## config.mk

```make
export PLATFORM = asap7
export DESIGN_NAME = rgb_byte_to_gray_flat
export DESIGN_NICKNAME = d
export VERILOG_FILES = /design/src/rtl/rgb_byte_to_gray_if.sv /design/src/rtl/rgb_byte_to_gray.sv /design/src/flat_wrapper.sv
export SDC_FILE = /design/constraint.sdc
export NUM_CORES = 1
export LEC_CHECK = 0
export ABC_AREA = 1
export BUFFER_PORTS_ARGS = -buffer_cell BUFx2_ASAP7_75t_R
export CAP_MARGIN = 10
export CELL_PAD_IN_SITES_DETAIL_PLACEMENT = 1
export CELL_PAD_IN_SITES_GLOBAL_PLACEMENT = 1
export CORE_MARGIN = 2
export CORE_UTILIZATION = 53
export CORNER = TC
export CTS_CLUSTER_SIZE = 14
export DETAILED_ROUTE_END_ITERATION = 12
export HOLD_SLACK_MARGIN = 12.0
export PLACE_DENSITY = 0.93
export RECOVER_POWER = 25
export SYNTH_ARGS = -nofsm -noshare
export SYNTH_HDL_FRONTEND = slang
export SYNTH_SLANG_ARGS = --single-unit
```

## constraint.sdc

```tcl
# times in ps, capacitances in fF
create_clock -name clk -period 1750 [get_ports clk]
set_input_delay 175 -clock clk [delete_from_list [all_inputs] [get_ports clk]]
set_output_delay 175 -clock clk [all_outputs]
set_load 3 [all_outputs]
```

## src/rtl/rgb_byte_to_gray_if.sv

```systemverilog
// ---------------------------------------------------------------------------
// rgb_byte_to_gray_if
// Bundles the byte-stream input and the tagged gray-pixel output of
// rgb_byte_to_gray. Clock and reset stay plain ports on the module.
//
//   data_valid / data_in  : serial R,G,B byte stream (source -> converter)
//   gray_valid            : one-cycle strobe for a completed pixel
//   gray_out              : 8-bit luminance
//   x / y                 : pixel coordinates (XW / YW bits)
//   sof / eol / eof       : start-of-frame, end-of-line, end-of-frame markers
//   frame_cnt             : completed frames, wraps 255 -> 0
//
// master : the side that drives bytes and consumes pixels
// slave  : the converter itself
// ---------------------------------------------------------------------------
interface rgb_byte_to_gray_if #(
    parameter int XW = 9,
    parameter int YW = 9
);
    logic          data_valid;
    logic [7:0]    data_in;
    logic          gray_valid;
    logic [7:0]    gray_out;
    logic [XW-1:0] x;
    logic [YW-1:0] y;
    logic          sof;
    logic          eol;
    logic          eof;
    logic [7:0]    frame_cnt;

    modport master (
        output data_valid, data_in,
        input  gray_valid, gray_out, x, y, sof, eol, eof, frame_cnt
    );

    modport slave (
        input  data_valid, data_in,
        output gray_valid, gray_out, x, y, sof, eol, eof, frame_cnt
    );
endinterface

```

## src/rtl/rgb_byte_to_gray.sv

```systemverilog
// ---------------------------------------------------------------------------
// rgb_byte_to_gray
// Regroups a serial R,G,B byte stream into pixels, converts each pixel to
// 8-bit luminance gray = (KR*R + KG*G + KB*B) >> 8, and tags it with x/y
// coordinates, frame/line markers and a running frame counter.
//
// Ports:
//   clk    : system clock, rising edge
//   rst_n  : asynchronous active-low reset
//   bus    : rgb_byte_to_gray_if.slave (byte stream in, gray pixel out)
//
// Timing: the pixel is registered on the edge that accepts its B byte, so
// gray_valid pulses one cycle after B is presented. Any cycle without
// data_valid resynchronises the byte phase and the x/y counters to the
// start of a frame; frame_cnt is kept across such gaps.
// ---------------------------------------------------------------------------
module rgb_byte_to_gray #(
    parameter int W  = 450,
    parameter int H  = 450,
    parameter int XW = 9,
    parameter int YW = 9,
    parameter int KR = 77,
    parameter int KG = 150,
    parameter int KB = 29
) (
    input  logic                clk,
    input  logic                rst_n,
    rgb_byte_to_gray_if.slave   bus
);

    typedef enum logic [1:0] {
        PH_R = 2'd0,
        PH_G = 2'd1,
        PH_B = 2'd2
    } phase_t;

    phase_t        phase_q;
    logic [7:0]    r_q;
    logic [7:0]    g_q;
    logic [XW-1:0] col_q;
    logic [YW-1:0] row_q;

    logic          gray_valid_q;
    logic [7:0]    gray_q;
    logic [XW-1:0] x_q;
    logic [YW-1:0] y_q;
    logic          sof_q;
    logic          eol_q;
    logic          eof_q;
    logic [7:0]    frame_cnt_q;

    // Weighted sum; B comes straight from the bus in the accepting cycle.
    // Weights sum to 256, so the top byte never exceeds 255.
    logic [15:0]   sum_d;
    logic [7:0]    gray_d;
    logic          last_col_d;
    logic          last_row_d;

    always_comb begin
        sum_d      = 16'(KR) * {8'd0, r_q}
                   + 16'(KG) * {8'd0, g_q}
                   + 16'(KB) * {8'd0, bus.data_in};
        gray_d     = sum_d[15:8];
        last_col_d = (col_q == XW'(W - 1));
        last_row_d = (row_q == YW'(H - 1));
    end

    always_ff @(posedge clk or negedge rst_n) begin
        if (!rst_n) begin
            phase_q      <= PH_R;
            r_q          <= '0;
            g_q          <= '0;
            col_q        <= '0;
            row_q        <= '0;
            gray_valid_q <= 1'b0;
            gray_q       <= '0;
            x_q          <= '0;
            y_q          <= '0;
            sof_q        <= 1'b0;
            eol_q        <= 1'b0;
            eof_q        <= 1'b0;
            frame_cnt_q  <= '0;
        end else begin
            gray_valid_q <= 1'b0;
            if (!bus.data_valid) begin
                // Source restarts at byte 0 after a gap: drop any partial
                // pixel and restart coordinates. data_in is not sampled here.
                phase_q <= PH_R;
                col_q   <= '0;
                row_q   <= '0;
            end else begin
                case (phase_q)
                    PH_R: begin
                        r_q     <= bus.data_in;
                        phase_q <= PH_G;
                    end
                    PH_G: begin
                        g_q     <= bus.data_in;
                        phase_q <= PH_B;
                    end
                    PH_B: begin
                        gray_valid_q <= 1'b1;
                        gray_q       <= gray_d;
                        x_q          <= col_q;
                        y_q          <= row_q;
                        sof_q        <= (col_q == '0) && (row_q == '0);
                        eol_q        <= last_col_d;
                        eof_q        <= last_col_d && last_row_d;
                        phase_q      <= PH_R;
                        if (last_col_d) begin
                            col_q <= '0;
                            if (last_row_d) begin
                                row_q       <= '0;
                                frame_cnt_q <= frame_cnt_q + 8'd1;
                            end else begin
                                row_q <= row_q + 1'b1;
                            end
                        end else begin
                            col_q <= col_q + 1'b1;
                        end
                    end
                    default: phase_q <= PH_R;
                endcase
            end
        end
    end

    assign bus.gray_valid = gray_valid_q;
    assign bus.gray_out   = gray_q;
    assign bus.x          = x_q;
    assign bus.y          = y_q;
    assign bus.sof        = sof_q;
    assign bus.eol        = eol_q;
    assign bus.eof        = eof_q;
    assign bus.frame_cnt  = frame_cnt_q;

endmodule

```

## src/flat_wrapper.sv

```systemverilog
// flat-port wrapper written by rule: the top's interface ports become plain ports
module rgb_byte_to_gray_flat 
#(
    parameter int W  = 450,
    parameter int H  = 450,
    parameter int XW = 9,
    parameter int YW = 9,
    parameter int KR = 77,
    parameter int KG = 150,
    parameter int KB = 29
)
  (clk, rst_n, bus_data_valid, bus_data_in, bus_gray_valid, bus_gray_out, bus_x, bus_y, bus_sof, bus_eol, bus_eof, bus_frame_cnt);
  rgb_byte_to_gray_if #(.XW(XW), .YW(YW)) bus_i ();
  input  logic clk;
  input  logic rst_n;
  input wire logic [$bits(bus_i.data_valid)-1:0] bus_data_valid;
  input wire logic [$bits(bus_i.data_in)-1:0] bus_data_in;
  output wire logic [$bits(bus_i.gray_valid)-1:0] bus_gray_valid;
  output wire logic [$bits(bus_i.gray_out)-1:0] bus_gray_out;
  output wire logic [$bits(bus_i.x)-1:0] bus_x;
  output wire logic [$bits(bus_i.y)-1:0] bus_y;
  output wire logic [$bits(bus_i.sof)-1:0] bus_sof;
  output wire logic [$bits(bus_i.eol)-1:0] bus_eol;
  output wire logic [$bits(bus_i.eof)-1:0] bus_eof;
  output wire logic [$bits(bus_i.frame_cnt)-1:0] bus_frame_cnt;
  assign bus_i.data_valid = bus_data_valid;
  assign bus_i.data_in = bus_data_in;
  assign bus_gray_valid = bus_i.gray_valid;
  assign bus_gray_out = bus_i.gray_out;
  assign bus_x = bus_i.x;
  assign bus_y = bus_i.y;
  assign bus_sof = bus_i.sof;
  assign bus_eol = bus_i.eol;
  assign bus_eof = bus_i.eof;
  assign bus_frame_cnt = bus_i.frame_cnt;
  rgb_byte_to_gray #(.W(W), .H(H), .XW(XW), .YW(YW), .KR(KR), .KG(KG), .KB(KB)) u_core (.clk(clk), .rst_n(rst_n), .bus(bus_i));
endmodule
```

# Word level (Yosys, flattened, before mapping)
# Index checks and enable logic that the tools add are counted.
totals:
  reg_bits: 74
  latch_bits: 0
  mem_bits_rw: 0
  romBits: 0
  output_inout_bits: 38
  word_cells: 48
  mem_count: 0
classes:
  add_sub_neg: 5
  mul: 3
  div_mod_pow: 0
  order_cmp: 0
  n_eq_ne: 6
  shifts: 0
  n_mux: 11
  bitwise: 0
  n_reduce_logical: 10
op_table:
  columns: ["cell", "count"]
  rows:
  - ["2-to-1 mux 9 bit", 7]
  - ["multiplier 7 x 8 -> 15 bit, first input constant", 2]
  - ["adder 9 x 1 -> 9 bit, second input constant", 2]
  - ["== test 9 bit, second input constant", 2]
  - ["zero test 9 bit", 2]
  - ["adder 15 x 16 -> 16 bit", 1]
  - ["adder 16 x 13 -> 16 bit", 1]
  - ["multiplier 5 x 8 -> 13 bit, first input constant", 1]
  - ["adder 8 x 1 -> 8 bit, second input constant", 1]
  - ["AND reduction 2 bit", 4]
  - ["inequality test 2 x 1 -> 1 bit, second input constant", 2]
  - ["one-hot mux 2 bit (2 select lines)", 1]
  - ["AND reduction 4 bit", 1]
  - ["== test 2 x 1 -> 1 bit, second input constant", 1]
  - ["== test 2 bit, second input constant", 1]
  - ["logical AND 1 bit", 2]
  - ["zero test 2 bit", 1]
  - ["2-to-1 mux 1 bit", 2]
  - ["2-to-1 mux 2 bit", 1]

# Longest topological paths before layout
# Gate-level depths: netlist (run 1).
logic_depth:
  ltp_word: 5
  mapped_depth: 30
  mapped_depth_nobuf: 29

# Worst setup path after synthesis (run 1)
# OpenSTA, ideal clock, no wires.
synth_timing:
  path_kind: "flip-flop to flip-flop"
  startpoint: "register u_core.g_q[0]"
  endpoint: "register u_core.gray_q[7], in the netlist u_core.bus.gray_out[7]"
  arrival_time_ps: 918.4
  slack_ps: 823.0
  path_stages_with_launch: 28
  n_path_buf: 1
  period_less_slack_ps: 927.0
  path_cell_list: "DFFASRHQNx1 > BUFx2 > INVx1 > NAND2x1 > FAx1 > XNOR2x2 > FAx1 > INVx1 > FAx1 > INVx1 > FAx1 > INVx1 > FAx1 > XOR2x2 > FAx1 > FAx1 > AO22x1 > NOR2x1 > NOR2x1 > FAx1 > NOR2x1 > OR3x1 > AND2x2 > AO221x1 > NAND2x1 > AND2x2 > AO21x1 > AOI21x1"
synth_between:
  elab_chain_len: 3
synth_lines:
  columns: ["item", "line", "source"]
  rows:
  - ["start, declared", "rgb_byte_to_gray.sv:39", "logic [7:0] g_q;"]
  - ["start signal, assigned", "rgb_byte_to_gray.sv:98", "g_q <= bus.data_in;"]
  - ["multiplier 7 x 8 -> 15 bit", "rgb_byte_to_gray.sv:61", "+ 16'(KG) * {8'd0, g_q}"]
  - ["adder 15 x 16 -> 16 bit", "rgb_byte_to_gray.sv:61", null]
  - ["adder 16 x 13 -> 16 bit", "rgb_byte_to_gray.sv:62", "+ 16'(KB) * {8'd0, bus.data_in};"]
  - ["end signal, assigned", "rgb_byte_to_gray.sv:103", "gray_q <= gray_d;"]
  - ["end, declared", "rgb_byte_to_gray.sv:44", "logic [7:0] gray_q;"]
# Every way passes these cells.
# A chain may end at the register's enable or synchronous reset.

# Worst setup path in the final report (run 1)
layout_timing:
  startpoint: "register u_core.g_q[3]"
  endpoint: "register u_core.gray_q[7], in the netlist u_core.bus.gray_out[7]"
# The elaborated chain is that of the path after synthesis.

==> results of run 1 <==
## critical path: cells and delay by family (launching register included)
family / cells / cell delay, ps
simple gates: 9 / 241
flops: 1 / 113
fa+ha+maj: 6 / 503
xor+xnor: 2 / 106
buf+inv: 4 / 71
compound gates: 4 / 81
## per-layer routing
metal,part of all wire,global-route usage,vias to the layer above
M1,-,-,2292
M2,0.35,0.164,3575
M7,0,0,-
M5,0.017,0.0133,3
M3,0.55,0.179,293
M4,0.074,0.0182,35
M6,0,0,3
## kinds of logic (layout without fill, tap and decap cells)
| kind of cell | count (synthesis) | count (layout) | share of synthesized area |
|---|---|---|---|
| fa+ha+maj | 56 | 56 | 0.121 |
| flops | 74 | 74 | 0.298 |
| other cells | 1 | 74 | 0.000464 |
| compound gates | 139 | 139 | 0.155 |
| simple gates | 226 | 226 | 0.216 |
| xor+xnor | 66 | 66 | 0.113 |
| buf+inv | 187 | 223 | 0.0983 |
## worst paths after layout
path | cells past startpoint | from | endpoint
setup / recovery | 25 | u_core.g_q[3] | u_core.bus.gray_out[7]
hold / removal | 1 | u_core.bus.gray_out[5] | u_core.bus.gray_out[5]
max in group asynchronous | 2 | rst_n | u_core.g_q[7]
min in group asynchronous | 2 | rst_n | u_core.bus.gray_out[7]
setup reg to reg | 25 | u_core.g_q[3] | u_core.bus.gray_out[7]
hold reg to reg | 1 | u_core.bus.gray_out[5] | u_core.bus.gray_out[5]
## layout make-up
cell class / count / area, um2 / share of cell area
Multi-Input combinational cell: 487 / 56.9 / 0.550
Sequential cell: 74 / 28.1 / 0.272
Inverter: 157 / 6.87 / 0.0665
Timing Repair Buffer: 50 / 3.66 / 0.0354
Tie cell: 74 / 3.24 / 0.0313
Tap cell: 96 / 2.80 / 0.0271
Clock buffer: 11 / 1.20 / 0.0116
Clock inverter: 5 / 0.642 / 0.00621
## through the flow
| step | setup WS [ps] | hold slack (ps) | area (um2) | std cells | util |
|---|---|---|---|---|---|
| 3_3_place_gp | 670 | 58.3 | 101 | 938 | 0.592 |
| 2_1_floorplan | 823 | 55.8 | 97.4 | 822 | - |
| 5_1_grt | 571 | 58.6 | 103 | 954 | 0.603 |
| 3_5_place_dp | 627 | 58.7 | 101 | 938 | 0.592 |
| 4_1_cts | 620 | 57.8 | 103 | 954 | 0.603 |
| 6_report | 626 | 58.1 | 103 | 954 | 0.603 |
## registers in the layout, indices dropped and copies added, names as in the netlist
name	flops
u_core.r_q	8
u_core.bus.y	9
u_core.bus.x	9
u_core.g_q	8
u_core.col_q	9
u_core.phase_q	2
u_core.row_q	9
u_core.bus.eol	1
u_core.bus.gray_valid	1
u_core.bus.gray_out	8
u_core.bus.frame_cnt	8
u_core.bus.sof	1
u_core.bus.eof	1
## cell usage in the layout (no fill, tap or decap), types with 2 or more instances in the layout
cell type / netlist / routed
AND3x1_ASAP7_75t_R: 24 / 24
AOI21x1_ASAP7_75t_R: 26 / 26
AO21x1_ASAP7_75t_R: 62 / 62
XOR2x2_ASAP7_75t_R: 52 / 52
NAND2x1_ASAP7_75t_R: 49 / 49
AO32x1_ASAP7_75t_R: 2 / 2
NOR2x1_ASAP7_75t_R: 96 / 96
TIEHIx1_ASAP7_75t_R: 1 / 74
INVx3_ASAP7_75t_R: 0 / 2
FAx1_ASAP7_75t_R: 55 / 55
AND4x1_ASAP7_75t_R: 2 / 2
NAND2x2_ASAP7_75t_R: 2 / 2
XNOR2x2_ASAP7_75t_R: 13 / 13
INVx4_ASAP7_75t_R: 0 / 2
OA21x2_ASAP7_75t_R: 8 / 8
AO22x1_ASAP7_75t_R: 3 / 3
BUFx2_ASAP7_75t_R: 26 / 50
BUFx4_ASAP7_75t_R: 0 / 9
OAI21x1_ASAP7_75t_R: 28 / 28
OR3x1_ASAP7_75t_R: 4 / 4
DFFASRHQNx1_ASAP7_75t_R: 74 / 74
OR4x1_ASAP7_75t_R: 2 / 2
OR2x2_ASAP7_75t_R: 7 / 7
INVx1_ASAP7_75t_R: 157 / 157
OA211x2_ASAP7_75t_R: 2 / 2
AOI22x1_ASAP7_75t_R: 3 / 3
AND5x1_ASAP7_75t_R: 3 / 3
NAND3x1_ASAP7_75t_R: 3 / 3
OAI22x1_ASAP7_75t_R: 3 / 3
AND2x2_ASAP7_75t_R: 33 / 33
==> run summary, run 1 <==
run status = complete, but fails checks
failing checks = max-slew violations
Worst slew margin = -0.133
pin count of the biggest net entering global routing = 75
clock buffer count from CTS = 9
DR vias/cell = 6.50
critical path data arrival time = 1184 ps
number of DRC violations after detailed-routing iteration 0 = 131
Core Footprint = 171 um2
type of the tightest min-delay check = reg2reg
CP peak stage delay = 188 ps
remaining antenna violation count = 0
most repeated cell in the gate-level netlist after synthesis = INVx1_ASAP7_75t_R
# setup viols final = 0
register area share after synthesis = 0.298
main area contributors after synthesis = DFFASRHQNx1_ASAP7_75t_R (30%), FAx1_ASAP7_75t_R (12%), NOR2x1_ASAP7_75t_R (8.9%)
pin slew with the least headroom to its limit = 362 ps
number of distinct library cells after synthesis = 35
worst path required time = 1810 ps
clock transition at the registers of the reported paths = 26 ps
routed via count = 6201
CTS tree = done
maximum net fanout on the critical path = 10
number of remaining DRC errors = 0
area enclosed by the die boundary = 300 um2
ys async rst share = 1.00
cell with the largest stage delay on the worst path = FAx1_ASAP7_75t_R
Top cell by count, worst path = FAx1_ASAP7_75t_R
cell taking the most area after synthesis = DFFASRHQNx1_ASAP7_75t_R
minimum clock period after layout = 1124 ps
M2 layer wirelength in the final routing = 663 um
warning count from the yosys run = 1
routed wire length on M4 = 138 um
Max Clk Rate = 890 MHz
Maximum Capacitance Violations = 0
Worst Setup Path Type = reg2reg
share of layout cells above drive strength 1 = 0.216
commonest cells in the synthesized netlist = INVx1_ASAP7_75t_R (157), NOR2x1_ASAP7_75t_R (96), DFFASRHQNx1_ASAP7_75t_R (74)
Max Transition Viols Final = 75
unrepaired setup endpoints after global routing = no
via count of the first global-routing pass = 6287
setup slack of the most critical reg-to-reg path = 626 ps
startpoint type of the worst setup path = flop
most used flip-flop cell after synthesis = DFFASRHQNx1_ASAP7_75t_R
clock skew = 5.72 ps
area share of the largest cell type after synthesis = 0.298
Layout area overhead = 9.66%
GRT Total Usage = 0.0779
count of endpoints failing hold in the final timing report = 0
global-route wire length before repair = 3120 um
Max clock buf depth = 2
sort of element at the end of the critical path = flop
count of buffers added by post-CTS timing repair for setup = 0
global route overflow = 0
chip height = 17.3 um
Die Span X = 17.3 um
wire length after detailed routing = 1870 um
Mapped Area = 94.2 um2
synthesis-stage register bit count = 74
number of rows in the core area = 48
Resize count post-CTS = 0
total M3 wirelength after detailed routing = 1040 um
post-detailed-route wirelength per cell = 1.96 um
number of input and output port buffers inserted = 48
worst skew pair latency = 66 ps
Synth Instances = 749
CTS sink count = 74
effective utilization at floorplan = 0.549
Sum Neg Setup Slack = 0 ps
nets@finish = 919
final RePlAce weighted congestion = 0.561
Top Ports = 49
buffer type at the clock tree root = BUFx4_ASAP7_75t_R
DR pass1 iterations = 4
antenna cell count = 0
estimated wirelength of the detail-placed design = 1550 um
number of fill cells in the layout = 1314
number of levels in the clock H-tree = 3
hold-fix buffers at CTS = 0
Mapped Avg Cell Area = 0.126 um2
ratio of final minimum period to clock period = 0.642
Power of run 1 is left out: the tool's default activity adds up to more than one toggle a clock period on the data nets, which glitch-free logic cannot reach.
==> run 2, diff against run 1 <==
CORE_UTILIZATION = 44   (was 53)
PLACE_DENSITY = 0.84   (was 0.93)
clock period = 960 ps   (was 1750 ps; I/O delays follow)
==> run 2 against run 1 <==
Effect of this change: the run still ends with max-slew violations unresolved; register-to-register slack got worse by 590 ps; clock skew is 0.30 ps lower; clock-buffer cell count rose by 1; cell count up 3.4%; design area up 2.4%; routed wire length fell by 6.8%; maximum frequency grew 22%; via count decreased by 2.8%; worst setup slack lost 590 ps; first-iteration DRC count increased by 6.9%; worst hold slack better by 0.41 ps.
==> run summary, run 2 (synthesis results as in run 1) <==
clock buffer count from CTS = 9 (unchanged)
setup slack of the most critical reg-to-reg path = 35 ps (-590 ps)
Maximum Capacitance Violations = 0 (unchanged)
post-detailed-route wirelength per cell = 1.77 um (-9.9%)
Worst slew margin = -0.0618 (+0.0708)
area enclosed by the die boundary = 347 um2 (+16%)
Max Clk Rate = 1080 MHz (+22%)
most frequent cells in the layout = INVx1_ASAP7_75t_R (156), NOR2x1_ASAP7_75t_R (95), DFFASRHQNx1_ASAP7_75t_R (74), TIEHIx1_ASAP7_75t_R (74), AO21x1_ASAP7_75t_R (62)
number of instances in the placed design = 957 (+2.0%)
RR Startpoint = u_core.g_q[1]
effective utilization at floorplan = 0.452 (-0.0979)
WHS Endpoint = u_core.bus.gray_out[5]
nets@finish = 941 (+2.4%)
number of DRC violations after detailed-routing iteration 0 = 140 (+6.9%)
number of fill cells in the layout = 1449 (+10%)
pin count of the biggest net entering global routing = 75 (unchanged)
Die Span X = 18.6 um (+7.5%)
startpoint type of the worst setup path = flop
number of input and output port buffers inserted = 48 (unchanged)
via count of the first global-routing pass = 5977 (-4.9%)
wire length after detailed routing = 1740 um (-6.8%)
global route overflow = 0 (unchanged)
GRT Total Usage = 0.0628 (-0.0151)
minimum clock period after layout = 925 ps (-200 ps)
global-route wire length before repair = 2890 um (-7.5%)
Max Transition Viols Final = 75 (unchanged)
antenna cell count = 0 (unchanged)
remaining antenna violation count = 0 (unchanged)
number of levels in the clock H-tree = 3 (unchanged)
chip height = 18.6 um (+7.5%)
CTS tree = done
critical register-to-register path endpoint = u_core.bus.gray_out[7]
worst path required time = 1006 ps (-804 ps)
estimated wirelength of the detail-placed design = 1410 um (-8.8%)
CTS sink count = 74 (unchanged)
share of layout cells above drive strength 1 = 0.238 (+0.0219)
clock skew = 5.42 ps (-0.301 ps)
clock transition at the registers of the reported paths = 26 ps (about the same)
number of rows in the core area = 53 (+10%)
ratio of final minimum period to clock period = 0.963 (+0.321)
count of endpoints failing hold in the final timing report = 0 (unchanged)
Worst Reg-to-Reg Cells = 27 (+8.0%)
buffer type at the clock tree root = BUFx4_ASAP7_75t_R
Max clock buf depth = 2 (unchanged)
maximum net fanout on the critical path = 3 (-7)
Layout area overhead = 12.3%
worst skew pair latency = 66 ps (about the same)
Top Ports = 49 (unchanged)
run status = complete, but fails checks
sort of element at the end of the critical path = flop
pin slew with the least headroom to its limit = 340 ps (-22.6 ps)
Worst Setup Path Type = reg2reg
Core Footprint = 209 um2 (+22%)
type of the tightest min-delay check = reg2reg
hold-fix buffers at CTS = 0 (unchanged)
count of cells along the worst hold path = 1 (unchanged)
number of remaining DRC errors = 0 (unchanged)
DR vias/cell = 6.12 (-5.9%)
DR pass1 iterations = 2 (-2)
routed via count = 6030 (-2.8%)
fin cells = 986 (+3.4%)
hold path startpoint = u_core.bus.gray_out[5]
failing checks = max-slew violations
# setup viols final = 0 (unchanged)
critical path data arrival time = 970 ps (-214 ps)
Seq. cell area = 28.1 um2 (unchanged)
most common library cell in the layout ignoring fill and taps = INVx1_ASAP7_75t_R
total area of multi-input combinational cells = 56.9 um2 (+0.10%)
final RePlAce weighted congestion = 0.555 (-1.1%)
==> run 2: final cells by class <==
type / count / share of cell area
clock buffers: 12 / 0.0132
inverters: 157 / 0.0650
multi-input cells: 487 / 0.538
tie cells: 74 / 0.0306
well taps: 106 / 0.0292
clock inverters: 4 / 0.00551
repair buffers: 72 / 0.0533
flip-flops and latches: 74 / 0.265
==> run 2: how the worst max path moves through the flow <==
| stage | startpoint | to | slack [ps] | depth (start not counted) |
|---|---|---|---|---|
| after floorplan | u_core.g_q[0] | u_core.bus.gray_out[7] | 33 | 27 |
| after global placement | u_core.g_q[0] | u_core.bus.gray_out[7] | 23 | 26 |
| after detailed placement | u_core.g_q[0] | u_core.bus.gray_out[7] | 3 | 26 |
| after CTS | u_core.g_q[4] | u_core.bus.gray_out[7] | 0.5 | 25 |
| after global routing | u_core.g_q[1] | u_core.bus.gray_out[7] | -14 | 27 |
| final | u_core.g_q[1] | u_core.bus.gray_out[7] | 35 | 27 |
==> run 2: what timing repair did <==
item | CTS | global route
setup endpoints to repair | 1 | 2
setup buffers | 1 | 12
gates resized for setup | 0 | 4
cloned | 0 | 0
pin swaps | 1 | 13
==> run 2: metrics by stage <==
step           setup WS, ps  hold slack (ps)  utilization  setup TNS [ps]  instance area (um2)
2_1_floorplan          33.0             55.8            -               0                 97.4
3_3_place_gp           22.8             58.2        0.492               0                  103
3_5_place_dp           3.35             59.0        0.492               0                  103
4_1_cts               0.545             57.7        0.502               0                  105
5_1_grt               -13.6             56.0        0.507           -19.5                  106
6_report               35.5             58.5        0.507               0                  106
==> run 2: routing by layer <==
| metal | GRT usage | wire length (um) | vias up | part of all wire |
|---|---|---|---|---|
| M3 | 0.133 | 909 | 221 | 0.52 |
| M5 | 0.0109 | 30 | 0 | 0.017 |
| M7 | 0 | 0 | - | 0 |
| M1 | - | - | 2337 | - |
| M6 | 0 | 0 | 0 | 0 |
| M2 | 0.145 | 686 | 3443 | 0.39 |
| M4 | 0.0152 | 116 | 29 | 0.067 |
==> run 2: critical path, cell delays in order (launching register included) <==
cell	delay, ps
DFFASRHQNx1_ASAP7_75t_R	74
FAx1_ASAP7_75t_R	68
XNOR2x2_ASAP7_75t_R	47
FAx1_ASAP7_75t_R	86
XOR2x2_ASAP7_75t_R	51
NOR2x1_ASAP7_75t_R	12
AOI21x1_ASAP7_75t_R	20
INVx2_ASAP7_75t_R	13
FAx1_ASAP7_75t_R	52
BUFx3_ASAP7_75t_R	29
XOR2x2_ASAP7_75t_R	35
FAx1_ASAP7_75t_R	39
INVx1_ASAP7_75t_R	20
FAx1_ASAP7_75t_R	41
INVx1_ASAP7_75t_R	19
FAx1_ASAP7_75t_R	54
BUFx3_ASAP7_75t_R	26
BUFx3_ASAP7_75t_R	18
NAND2x1_ASAP7_75t_R	14
NAND2x1_ASAP7_75t_R	19
NOR2x1_ASAP7_75t_R	19
OR3x1_ASAP7_75t_R	18
AND2x2_ASAP7_75t_R	23
AO221x1_ASAP7_75t_R	32
NAND2x1_ASAP7_75t_R	15
AND2x2_ASAP7_75t_R	22
AO21x1_ASAP7_75t_R	23
AOI21x1_ASAP7_75t_R	11
Power of run 2 is left out for the same reason.
==> run 3, diff against run 2 <==
ABC_AREA = 0   (was 1)
CORE_UTILIZATION = 53   (was 44)
PLACE_DENSITY = 0.93   (was 0.84)
clock period = 1150 ps   (was 960 ps; I/O delays follow)
==> run 3 against run 2 <==
Effect of this change: the run still ends with max-slew violations unresolved; area after synthesis up 1.1%; clock-buffer cell count down 3; sequential cell count unchanged; cell count down 5.1%; critical path depth down 1; non-clock buffer count down 15; worst hold slack worse by 2.1 ps; worst setup slack better by 12 ps; utilization up 8.5 points; global-route usage up 1.4 points; via count up 5.0%; routed wire length up 8.6%; critical endpoint unchanged; largest cell class unchanged.
==> run summary, run 3 <==
commonest cells in the synthesized netlist = INVx1_ASAP7_75t_R (137), DFFASRHQNx1_ASAP7_75t_R (74), FAx1_ASAP7_75t_R (55)
GRT busiest layer = M3
failing checks = max-slew violations
main area contributors after synthesis = DFFASRHQNx1_ASAP7_75t_R (29%), FAx1_ASAP7_75t_R (12%), XNOR2x2_ASAP7_75t_R (8.9%)
nets@finish = 899 (-4.5%)
worst slack after detailed placement = 20.1 ps (+16.8 ps)
worst slack on hold paths = 56.4 ps (-2.15 ps)
Worst slew margin = -0.0390 (+0.0228)
clock transition at the registers of the reported paths = 28 ps (+2 ps)
minimum clock period after layout = 1102 ps (+178 ps)
effective utilization at floorplan = 0.540 (+0.0884)
M2 layer wirelength in the final routing = 648 um (-5.5%)
Worst Setup Path Type = reg2reg
cell with the largest stage delay on the worst path = FAx1_ASAP7_75t_R
area share of the largest cell type after synthesis = 0.294 (-0.00333)
M3 GRT Util = 0.175 (+0.0426)
sort of element at the end of the critical path = flop
# setup viols final = 0 (unchanged)
pin count of the biggest net entering global routing = 75 (unchanged)
global route overflow = 0 (unchanged)
number of DRC violations after detailed-routing iteration 0 = 156 (+11%)
summed area of non-filler cells in the final layout = 105 um2 (-1.2%)
CTS tree = done
Max clock buf depth = 2 (unchanged)
global-route wire length before repair = 3070 um (+6.4%)
Layout area overhead = 9.70%
maximum net fanout on the critical path = 9 (+6)
DR pass1 iterations = 4 (+2)
type of the tightest min-delay check = reg2reg
remaining antenna violation count = 0 (unchanged)
pin slew with the least headroom to its limit = 332 ps (-7.30 ps)
number of distinct library cells after synthesis = 34 (-2.9%)
number of levels in the clock H-tree = 3 (unchanged)
kind of cell adding the most delay to the critical path = adder cells
Die Span X = 17.4 um (-6.6%)
cell taking the most area after synthesis = DFFASRHQNx1_ASAP7_75t_R
ratio of final minimum period to clock period = 0.959 (-0.00435)
start point of the critical path = u_core.g_q[3]
placed standard-cell area = 102 um2 (-0.28%)
M4 Resource Use GR = 0.0192 (+0.00401)
count of endpoints failing hold in the final timing report = 0 (unchanged)
estimated wirelength of the detail-placed design = 1500 um (+6.0%)
Synth Instances = 730 (-2.5%)
ys async rst share = 1.00 (unchanged)
Core Footprint = 176 um2 (-15%)
Maximum Capacitance Violations = 0 (unchanged)
routed wire length on M4 = 161 um (+39%)
via count of the first global-routing pass = 6295 (+5.3%)
startpoint type of the worst setup path = flop
antenna cell count = 0 (unchanged)
final RePlAce weighted congestion = 0.611 (+10%)
synthesis-stage register bit count = 74 (unchanged)
clock skew = 5.15 ps (-0.270 ps)
run status = complete, but fails checks
most frequent cells in the layout = INVx1_ASAP7_75t_R (136), DFFASRHQNx1_ASAP7_75t_R (74), TIEHIx1_ASAP7_75t_R (74), FAx1_ASAP7_75t_R (55), XNOR2x2_ASAP7_75t_R (53)
Max Clk Rate = 907 MHz (-16%)
CP peak stage delay = 121 ps (+35 ps)
worst skew pair latency = 67 ps (about the same)
Max Transition Viols Final = 75 (unchanged)
share of layout cells above drive strength 1 = 0.315 (+0.0775)
Mapped Avg Cell Area = 0.131 um2 (+3.8%)
DR vias/cell = 6.76 (+11%)
Top cell by count, worst path = FAx1_ASAP7_75t_R
worst path required time = 1195 ps (+189 ps)
Sum Neg Setup Slack = 0 ps (unchanged)
GR Layer Usage M2 = 0.163 (+0.0179)
most used flip-flop cell after synthesis = DFFASRHQNx1_ASAP7_75t_R
Top Ports = 49 (unchanged)
area enclosed by the die boundary = 303 um2 (-13%)
RR Startpoint = u_core.g_q[3]
most repeated cell in the gate-level netlist after synthesis = INVx1_ASAP7_75t_R
critical path data arrival time = 1147 ps (+177 ps)
buffer type at the clock tree root = BUFx4_ASAP7_75t_R
number of remaining DRC errors = 0 (unchanged)
warning count from the yosys run = 1 (unchanged)
total M3 wirelength after detailed routing = 1050 um (+16%)
wire length after detailed routing = 1890 um (+8.6%)
unrepaired setup endpoints after global routing = no
most common library cell in the layout ignoring fill and taps = INVx1_ASAP7_75t_R
routed via count = 6330 (+5.0%)
hold path startpoint = u_core.bus.gray_out[7]
number of input and output port buffers inserted = 48 (unchanged)
register area share after synthesis = 0.294 (-0.00333)
post-detailed-route wirelength per cell = 2.02 um (+14%)
Resize count post-CTS = 0 (unchanged)
CTS sink count = 74 (unchanged)
post-route worst setup slack = 47.5 ps (+12.0 ps)
Mapped Area = 95.3 um2 (+1.1%)
CP bufs+invs = 6 (unchanged)
GRT Total Usage = 0.0771 (+0.0143)
chip height = 17.4 um (-6.6%)
number of rows in the core area = 49 (-7.5%)
number of fill cells in the layout = 1309 (-9.7%)
clock buffer count from CTS = 9 (unchanged)
[run 3: metal layers]
metal  vias to the layer above  part of all wire
M1                        2317                 -
M2                        3641              0.34
M3                         333              0.56
M4                          39             0.085
M5                           0             0.015
M6                           0                 0
M7                           -                 0
[run 3: kinds of logic after synthesis]
family	share of synthesized area
simple gates	0.185
buf+inv	0.0969
xor+xnor	0.140
fa+ha+maj	0.137
other cells	0.000459
compound gates	0.146
flops	0.294
[run 3: final timing paths]
kind                                           to  slack, ps  cells after the start
max                        u_core.bus.gray_out[7]         48                     26
min reg2reg                u_core.bus.gray_out[7]         56                      1
max reg2reg                u_core.bus.gray_out[7]         48                     26
max in group asynchronous           u_core.r_q[2]        952                      2
min in group asynchronous         u_core.bus.y[3]        127                      2
min                        u_core.bus.gray_out[7]         56                      1
[run 3: repair_timing]
action,in CTS,in global routing
hold buffers,0,0
endpoints found under the setup margin,0,2
setup buffers,0,2
[run 3: layout make-up]
class | instances | area, um2 | area share
clock inverters | 7 | 1.17 | 0.0112
multi-input cells | 479 | 58.0 | 0.554
repair buffers | 57 | 4.27 | 0.0409
inverters | 138 | 6.07 | 0.0580
flip-flops and latches | 74 | 28.1 | 0.268
well taps | 98 | 2.86 | 0.0273
clock buffers | 9 | 0.919 | 0.00879
tie cells | 74 | 3.24 | 0.0310
[run 3: through the flow]
step,cells,utilization
after floorplan,803,-
after global placement,918,0.580
after detailed placement,918,0.580
after CTS,934,0.591
after global routing,936,0.592
final,936,0.592
Power of run 3 is left out for the same reason.
